$ cat src/rtl/fsm12bit_pkg.sv
// fsm12bit_pkg: shared state type, command encodings and FSM load constant
package fsm12bit_pkg;
  typedef enum logic [1:0] {IDLE, LOAD, STEP, DONE} state_t;
  localparam logic [2:0] CMD_LOAD = 3'b000;
  localparam logic [2:0] CMD_SUB = 3'b100;
  localparam logic [2:0] CMD_ADD = 3'b101;
  localparam logic [2:0] CMD_SHR = 3'b110;
  localparam logic [2:0] CMD_SHL = 3'b111;
  localparam logic [11:0] FSM_LOAD_VALUE = 12'd588;
endpackage

$ cat src/rtl/fsm12bit_step_sel.sv
// fsm12bit_step_sel: greedy choice of the next shift/add/sub command from shadow and target
module fsm12bit_step_sel import fsm12bit_pkg::*; #(
  parameter int MAX_STEP = 15,
  parameter bit ALLOW_SHIFT = 1'b1
) (
  input  logic [11:0] s,
  input  logic [11:0] t,
  output logic        mode,
  output logic        direction,
  output logic [3:0]  value,
  output logic [11:0] next_s
);
  logic [12:0] s13, t13, sl, sr, diff;
  logic shl, shr, add;
  logic [3:0] v;
  logic [2:0] cmd;
  always_comb begin
    s13 = {1'b0, s};
    t13 = {1'b0, t};
    sl = {s, 1'b0};
    sr = {2'b00, s[11:1]};
    shl = ALLOW_SHIFT && s != 12'd0 && !s[11] && sl <= t13;
    shr = ALLOW_SHIFT && sr >= t13 && s13 > t13;
    add = t13 > s13;
    diff = add ? t13 - s13 : s13 - t13;
    v = diff > 13'(MAX_STEP) ? 4'(MAX_STEP) : diff[3:0];
    cmd = shl ? CMD_SHL : shr ? CMD_SHR : add ? CMD_ADD : CMD_SUB;
    mode = cmd[1];
    direction = cmd[0];
    value = cmd[1] ? 4'd0 : v;
    next_s = shl ? sl[11:0] : shr ? sr[11:0] : add ? s + {8'd0, v} : s - {8'd0, v};
  end
endmodule

$ cat src/rtl/fsm12bit_cmd_seq.sv
// fsm12bit_cmd_seq: drives the fsm12bit command interface to reach a target, tracking a shadow value
module fsm12bit_cmd_seq import fsm12bit_pkg::*; #(
  parameter logic [11:0] LOAD_VALUE = FSM_LOAD_VALUE,
  parameter int MAX_STEP = 15,
  parameter bit ALLOW_SHIFT = 1'b1
) (
  input  logic        clock,
  input  logic        reset,
  input  logic        start,
  input  logic [11:0] target,
  input  logic        stall,
  output logic        enable,
  output logic        check,
  output logic        mode,
  output logic        direction,
  output logic [3:0]  value,
  output logic        busy,
  output logic        done,
  output logic [11:0] shadow,
  output logic [7:0]  step_count
);
  state_t state;
  logic [11:0] tgt, next_s;
  logic [3:0] sel_value;
  logic sel_mode, sel_dir;
  logic [2:0] cmd;
  logic [7:0] count_inc;
  fsm12bit_step_sel #(.MAX_STEP(MAX_STEP), .ALLOW_SHIFT(ALLOW_SHIFT)) u_sel (
    .s(shadow),
    .t(tgt),
    .mode(sel_mode),
    .direction(sel_dir),
    .value(sel_value),
    .next_s(next_s)
  );
  always_comb begin
    busy = state == LOAD || state == STEP;
    done = state == DONE;
    enable = busy && !stall;
    cmd = state == STEP ? {1'b1, sel_mode, sel_dir} : CMD_LOAD;
    check = cmd[2];
    mode = cmd[1];
    direction = cmd[0];
    value = state == STEP ? sel_value : 4'd0;
    count_inc = step_count + {7'd0, step_count != 8'hff};
  end
  always_ff @(posedge clock) begin
    if (reset) begin
      state <= IDLE;
      shadow <= 12'd0;
      tgt <= 12'd0;
      step_count <= 8'd0;
    end else begin
      case (state)
        IDLE: if (start) begin
          tgt <= target;
          step_count <= 8'd0;
          state <= LOAD;
        end
        LOAD: if (!stall) begin
          shadow <= LOAD_VALUE;
          step_count <= count_inc;
          state <= LOAD_VALUE == tgt ? DONE : STEP;
        end
        STEP: if (!stall) begin
          shadow <= next_s;
          step_count <= count_inc;
          if (next_s == tgt) state <= DONE;
        end
        default: state <= IDLE;
      endcase
    end
  end
endmodule

$ cat config.mk
export PLATFORM = asap7
export DESIGN_NAME = fsm12bit_cmd_seq
export DESIGN_NICKNAME = d
export VERILOG_FILES = /design/src/rtl/fsm12bit_pkg.sv /design/src/rtl/fsm12bit_step_sel.sv /design/src/rtl/fsm12bit_cmd_seq.sv
export SDC_FILE = /design/constraint.sdc
export NUM_CORES = 1
export LEC_CHECK = 0
export BUFFER_PORTS_ARGS = -buffer_cell BUFx2_ASAP7_75t_R
export CORE_MARGIN = 1
export CORE_UTILIZATION = 40
export CORNER = BC
export CTS_BUF_LIST = BUFx4_ASAP7_75t_R BUFx8_ASAP7_75t_R
export DETAILED_ROUTE_END_ITERATION = 16
export SYNTH_ARGS = -nofsm -noshare
export SYNTH_HDL_FRONTEND = slang
export SYNTH_SLANG_ARGS = --single-unit
$ cat constraint.sdc
# times in ps, capacitances in fF
create_clock -name clock -period 890 [get_ports clock]
set_clock_uncertainty 10 [all_clocks]
set_input_delay 178 -clock clock [delete_from_list [all_inputs] [get_ports clock]]
set_output_delay 178 -clock clock [all_outputs]
set_load 1 [all_outputs]
==> results of run 1 <==
[through the flow]
stage / worst slack, ps / instances / power [mW]
after detailed placement: 122 / 720 / 0.376
after global placement: 132 / 720 / 0.376
final: 108 / 727 / 0.412
after floorplan: 298 / 622 / 0.348
after CTS: 123 / 727 / 0.409
after global routing: 92.8 / 727 / 0.424
[worst max-delay path: cells and delay by family, from the launching register on]
kind | cells | cell delay, ps
adder cells (fa/ha/maj) | 2 | 110
AO/OA/AOI/OAI | 8 | 244
buffers and inverters | 1 | 49
XOR/XNOR | 1 | 24
flip-flops | 1 | 78
AND/OR/NAND/NOR | 9 | 245
[worst paths after layout]
kind / start / depth (start not counted) / end
max reg2reg: shadow[4] / 21 / state[0]
max: shadow[4] / 21 / state[0]
min: step_count[7] / 1 / step_count[7]
min reg2reg: step_count[7] / 1 / step_count[7]
[cell usage after synthesis (5+ instances only)]
cell type,instances
AND2x2,45
AND3x1,34
AND4x1,26
AND5x1,7
AO211x2,5
AO21x1,24
AO221x1,9
AO22x1,20
AO32x1,11
AOI21x1,10
AOI22x1,8
BUFx2,33
BUFx3,7
DFFHQNx1,34
INVx1,50
INVx2,6
MAJx2,16
NAND2x1,46
NOR2x1,19
OA211x2,24
OA21x2,27
OAI21x1,16
OR2x2,6
OR3x1,42
XNOR2x2,38
XOR2x2,8
[cells by family (layout without fill, tap and decap cells)]
family          after synthesis  in the layout  synth area share (%)
fa+ha+maj                    18             18                  3.51
flops                        34             34                  13.9
buf+inv                     104            111                  9.19
simple gates                240            240                  31.2
compound gates              178            178                  31.4
xor+xnor                     48             48                  10.8
[registers in the layout, summed over array words and instances (netlist names)]
signal,cells
shadow,12
state,2
step_count,8
tgt,12
[final cells by class]
| class | count | area [µm²] | share of cell area [%] |
|---|---|---|---|
| Inverter | 57 | 2.61 | 3.51 |
| Clock inverter | 2 | 0.117 | 0.157 |
| Clock buffer | 5 | 0.510 | 0.686 |
| Sequential cell | 34 | 9.91 | 13.3 |
| Timing Repair Buffer | 47 | 3.46 | 4.65 |
| Tap cell | 98 | 2.86 | 3.84 |
| Multi-Input combinational cell | 484 | 54.9 | 73.8 |
[power groups by stage]
stage / clock network (mW) / registers, mW / logic [mW]
detailed placement: 0 / 0.0785 / 0.298
global route: 0.0359 / 0.0772 / 0.311
global placement: 0 / 0.0785 / 0.297
CTS: 0.0343 / 0.0765 / 0.299
floorplan: 0 / 0.0678 / 0.280
finish: 0.0339 / 0.0768 / 0.301
[layer usage]
metal,vias up,track usage [%]
M1,2264,-
M2,3449,23.5
M3,437,19.8
M4,41,1.62
M5,0,1.65
M6,0,0
M7,-,0
==> impl_metrics.py, run 1 <==
metrics = {
    "status": {
        "status": "completed",
    },
    "synth": {
        "synth.avg_cell_area_um2": 0.115,
        "synth_top_area_share_pct": 13.9,
        "ys.flop_type": "DFFHQNx1",
        "ys_types": 50,
        "syn_nets": 640,
        "yosysTopAreaCell": "DFFHQNx1",
        "syn_inst": 622,
        "synth_area_um2": 71.4,
        "synth_area_leaders": "DFFHQNx1 14%, XNOR2x2 8.5%, NAND2x1 5.6%",
        "synth_warnings": 1,
        "synthArstFlopShare_pct": 0,
        "synth-seq-area-share_pct": 13.9,
        "synth-seq-cells": 34,
    },
    "setup_path": {
        "cp_cell_sequence": "INVx1 -> AO22x2 -> AO32x1 -> AOI22x1 -> NAND2x2 -> OA221x2 -> OR3x1 -> OR5x1 -> OR2x2 -> OA21x2 -> FAx1 -> FAx1 -> NAND2x1 -> OA211x2 -> AOI21x1 -> XNOR2x2 -> AND5x1 -> AND3x1 -> AND5x1 -> AND5x1 -> OA21x2",
        "cp_slowest_stage_delay_ps": 80,
        "cp_max_fo": 19,
        "cpMostUsedCell": "AND5x1",
        "worstSetupPathType": "flop to flop",
        "crit_path_end_kind": "flop",
        "r2r_slack_ps": 108,
        "start_kind": "flop",
        "critPathSlowestCell": "FAx1",
        "crit_arrival_ps": 806,
        "cp.required_ps": 914,
    },
    "sta": {
        "maxSlewViolCount": 0,
        "finalHoldViolCount": 0,
        "fin_tns_setup_ps": 0,
        "worstMarginPinSlew_ps": 123,
        "relSlewSlack_pct": 61.4,
        "max_freq_ghz": 1.28,
        "grt_setup_unrepaired": "false",
        "holdWs_ps": 29.1,
        "post-route-min-period_ps": 782,
        "timing.final.crit_share_pct": 87.9,
        "setup_viol_count_final": 0,
    },
    "clocking": {
        "cts_buffers": 5,
        "clkTransAtPathRegs_ps": 18,
        "cts_hold_buf": 0,
        "cts_tree": "built",
        "cts_setup_buffers": 0,
        "cts_root_buffer": "BUFx4",
        "cts_resized": 0,
        "clockBufferDepth": 2,
        "cts_max_level": 2,
        "clk_latency_ps": 42,
        "cts_sinks": 34,
    },
    "finish": {
        "nNetsFinal": 647,
        "num_antenna_cells": 0,
        "fin_area_um2": 74.4,
        "nFillCells": 933,
        "drive_above_1_share_pct": 39.4,
        "area_growth_pct": 4.19,
        "final_util_pct": 42.3,
        "final_cell_mix": "50 x INVx1, 46 x NAND2x1, 45 x AND2x2, 45 x BUFx2, 42 x OR3x1",
        "final_common_cell": "INVx1",
    },
    "detailed_routing": {
        "post_drt_wl_per_cell_um": 2.64,
        "viasPerCell": 8.52,
        "antenna_left": 0,
        "dr.first_iter.drc_count": 150,
        "wl_m4_um": 194,
        "wl_um": 1920,
        "drt-m2-wl_um": 761,
        "wl_m3_um": 925,
        "drt-pass1-iter-count": 4,
        "vias": 6191,
        "drc_errors": 0,
        "highest_layer": "M5",
    },
    "global_routing": {
        "track_usage_pct": 9.67,
        "grt_pass1_wl_um": 2870,
        "grt_max_degree": 24,
        "grt_pass1_vias": 5385,
        "overflow": 0,
    },
    "min_path": {
        "min-delay-path-class": "flop to flop",
    },
    "pwr": {
        "netSwitchingFraction_pct": 44.4,
        "vdd_ir_drop_max_mv": 1.08,
        "clkPwrFrac_pct": 8.2,
        "power.net_switching_uw": 183,
        "internal-power_uw": 229,
        "pwr-share-comb_pct": 73.1,
        "power.density_mw_per_mm2": 5540,
        "seqPwrFrac_pct": 18.6,
        "p_leak_nw": 51.0,
    },
    "die": {
        "start_util_pct": 40.6,
        "die_x_um": 15.4,
        "rows": 49,
        "die_y_um": 15.4,
        "die_area_um2": 236,
        "io_pins": 46,
        "core_um2": 176,
    },
    "placement": {
        "place_congestion": 0.618,
        "hpwl_um": 1470,
        "io_buffers": 45,
        "dpl-instance-area_um2": 73.8,
    },
    "flow_run": {
        "drv_cap": 0,
    },
}
No activity file was read; power rests on OpenSTA's default activity.
==> inputs of run 2 (changes only) <==
--- a/config.mk
+++ b/config.mk
@@ -11,6 +11,7 @@
 export CORNER = BC
 export CTS_BUF_LIST = BUFx4_ASAP7_75t_R BUFx8_ASAP7_75t_R
 export DETAILED_ROUTE_END_ITERATION = 16
+export MAX_ROUTING_LAYER = M5
 export SYNTH_ARGS = -nofsm -noshare
 export SYNTH_HDL_FRONTEND = slang
 export SYNTH_SLANG_ARGS = --single-unit
==> run 2 against run 1 <==
Against the previous run:
- first-iteration DRC count decreased by 7.3%
- global-route usage increased by 3.0 points
- register-to-register slack improved by 9 ps
- final area increased by 0.18%
- setup slack improved by 9.4 ps
- critical path type unchanged
- critical endpoint unchanged
==> impl_metrics.py, run 2 (synthesized netlist as in run 1, its figures left out) <==
metrics = {
    "status": {
        "status": "completed",
    },
    "die": {
        "die_y_um": 15.4,
        "die_area_um2": 236,
        "die_x_um": 15.4,
        "core_um2": 176,
        "start_util_pct": 40.6,
        "rows": 49,
        "io_pins": 46,
    },
    "sta": {
        "max_freq_ghz": 1.29,
        "post-route-min-period_ps": 773,
        "maxSlewViolCount": 0,
        "relSlewSlack_pct": 61.2,
        "finalHoldViolCount": 0,
        "worstMarginPinSlew_ps": 124,
        "setup_viol_count_final": 0,
        "fin_tns_setup_ps": 0,
        "grt_setup_unrepaired": "false",
        "timing.final.crit_share_pct": 86.8,
    },
    "placement": {
        "dp_cells": 720,
        "io_buffers": 45,
        "hpwl_um": 1470,
        "place_congestion": 0.701,
        "dpl-instance-area_um2": 73.8,
    },
    "pwr": {
        "seqPwrFrac_pct": 18.5,
        "internal-power_uw": 234,
        "pwr-share-comb_pct": 72.3,
        "p_leak_nw": 51.1,
        "clkPwrFrac_pct": 9.3,
        "power.net_switching_uw": 182,
        "netSwitchingFraction_pct": 43.8,
        "power.density_mw_per_mm2": 5590,
        "vdd_ir_drop_max_mv": 1.20,
    },
    "global_routing": {
        "grt_pass1_vias": 5395,
        "grt_max_degree": 24,
        "grt_pass1_wl_um": 2900,
        "track_usage_pct": 12.7,
        "overflow": 0,
    },
    "clocking": {
        "cts_max_level": 2,
        "clockBufferDepth": 2,
        "clk_latency_ps": 42,
        "cts_hold_buf": 0,
        "clkTransAtPathRegs_ps": 17,
        "cts_setup_buffers": 0,
        "cts_resized": 0,
        "cts_tree": "built",
        "cts_root_buffer": "BUFx4",
        "cts_sinks": 34,
        "cts_buffers": 5,
    },
    "finish": {
        "drive_above_1_share_pct": 39.4,
        "num_antenna_cells": 0,
        "nNetsFinal": 647,
        "top_regs": "shadow x12, tgt x12, step_count x8",
        "nFillCells": 907,
        "final_common_cell": "INVx1",
        "fin_area_um2": 74.5,
        "regArea_um2": 9.91,
        "fin_cells": 727,
        "final_cell_mix": "50 x INVx1, 46 x NAND2x1, 45 x AND2x2, 45 x BUFx2, 42 x OR3x1",
        "multiInputGateArea_um2": 54.9,
        "area_growth_pct": 4.37,
        "final_util_pct": 42.4,
    },
    "detailed_routing": {
        "wl_m4_um": 200,
        "antenna_left": 0,
        "drt-pass1-iter-count": 4,
        "drt-m2-wl_um": 757,
        "drc_errors": 0,
        "post_drt_wl_per_cell_um": 2.63,
        "dr.first_iter.drc_count": 139,
        "viasPerCell": 8.39,
        "wl_um": 1910,
        "wl_m3_um": 923,
        "vias": 6102,
    },
    "setup_path": {
        "start_kind": "flop",
        "crit_path_end_kind": "flop",
        "cp_max_fo": 19,
        "crit_arrival_ps": 798,
        "cp.required_ps": 916,
        "worstSetupPathType": "flop to flop",
    },
    "min_path": {
        "min-delay-path-class": "flop to flop",
    },
    "flow_run": {
        "drv_cap": 0,
    },
}
[run 2: worst max-delay path, cell delays in order, from the launching register on]
cell and delay, ps:
DFFHQNx1 78, INVx1 50, AO22x2 32, AO32x1 30, AOI22x1 56, NAND2x2 44, OA221x2 43, OR3x1 23
OR5x1 40, OR2x2 22, OA21x2 19, FAx1 29, FAx1 78, NAND2x1 10, OA211x2 32, AOI21x1 13
XNOR2x2 24, AND5x1 27, AND3x1 18, AND5x1 30, AND5x1 31, OA21x2 16
[run 2: stage by stage]
step / hold WS, ps / power (mW) / setup slack (ps)
after global routing: 30.5 / 0.430 / 91.6
after floorplan: 27.1 / 0.348 / 298
after global placement: 28.8 / 0.375 / 132
after CTS: 29.1 / 0.414 / 124
after detailed placement: 28.8 / 0.376 / 122
final: 28.8 / 0.416 / 117
[run 2: metal layers]
metal / vias to the layer above / share of wire, % / global-route usage (%)
M1: 2265 / - / -
M2: 3349 / 40 / 24.2
M3: 455 / 48 / 19.5
M4: 33 / 10 / 1.81
M5: 0 / 1.6 / 1.61
M6: 0 / 0 / -
M7: - / 0 / -
[run 2: path summary, 6_finish.rpt]
kind,from,cells after the start,end,slack [ps]
max,shadow[4],21,state[0],117
min,step_count[7],1,step_count[7],29
max reg2reg,shadow[4],21,state[0],117
min reg2reg,step_count[7],1,step_count[7],29
[run 2: power groups by stage]
stage,sequential (mW),clock [mW],combinational [mW]
after floorplan,0.0678,0,0.280
after global placement,0.0785,0,0.297
after detailed placement,0.0786,0,0.297
after CTS,0.0766,0.0391,0.298
after global routing,0.0772,0.0408,0.312
final,0.0770,0.0385,0.301
[run 2: final cells by class]
| type | instances | share of cell area, % |
|---|---|---|
| inverter | 57 | 3.50 |
| sequential | 34 | 13.3 |
| multi-input combinational | 484 | 73.7 |
| clock buffer | 6 | 0.920 |
| timing repair buffer | 47 | 4.64 |
| tap | 98 | 3.83 |
| clock inverter | 1 | 0.0978 |
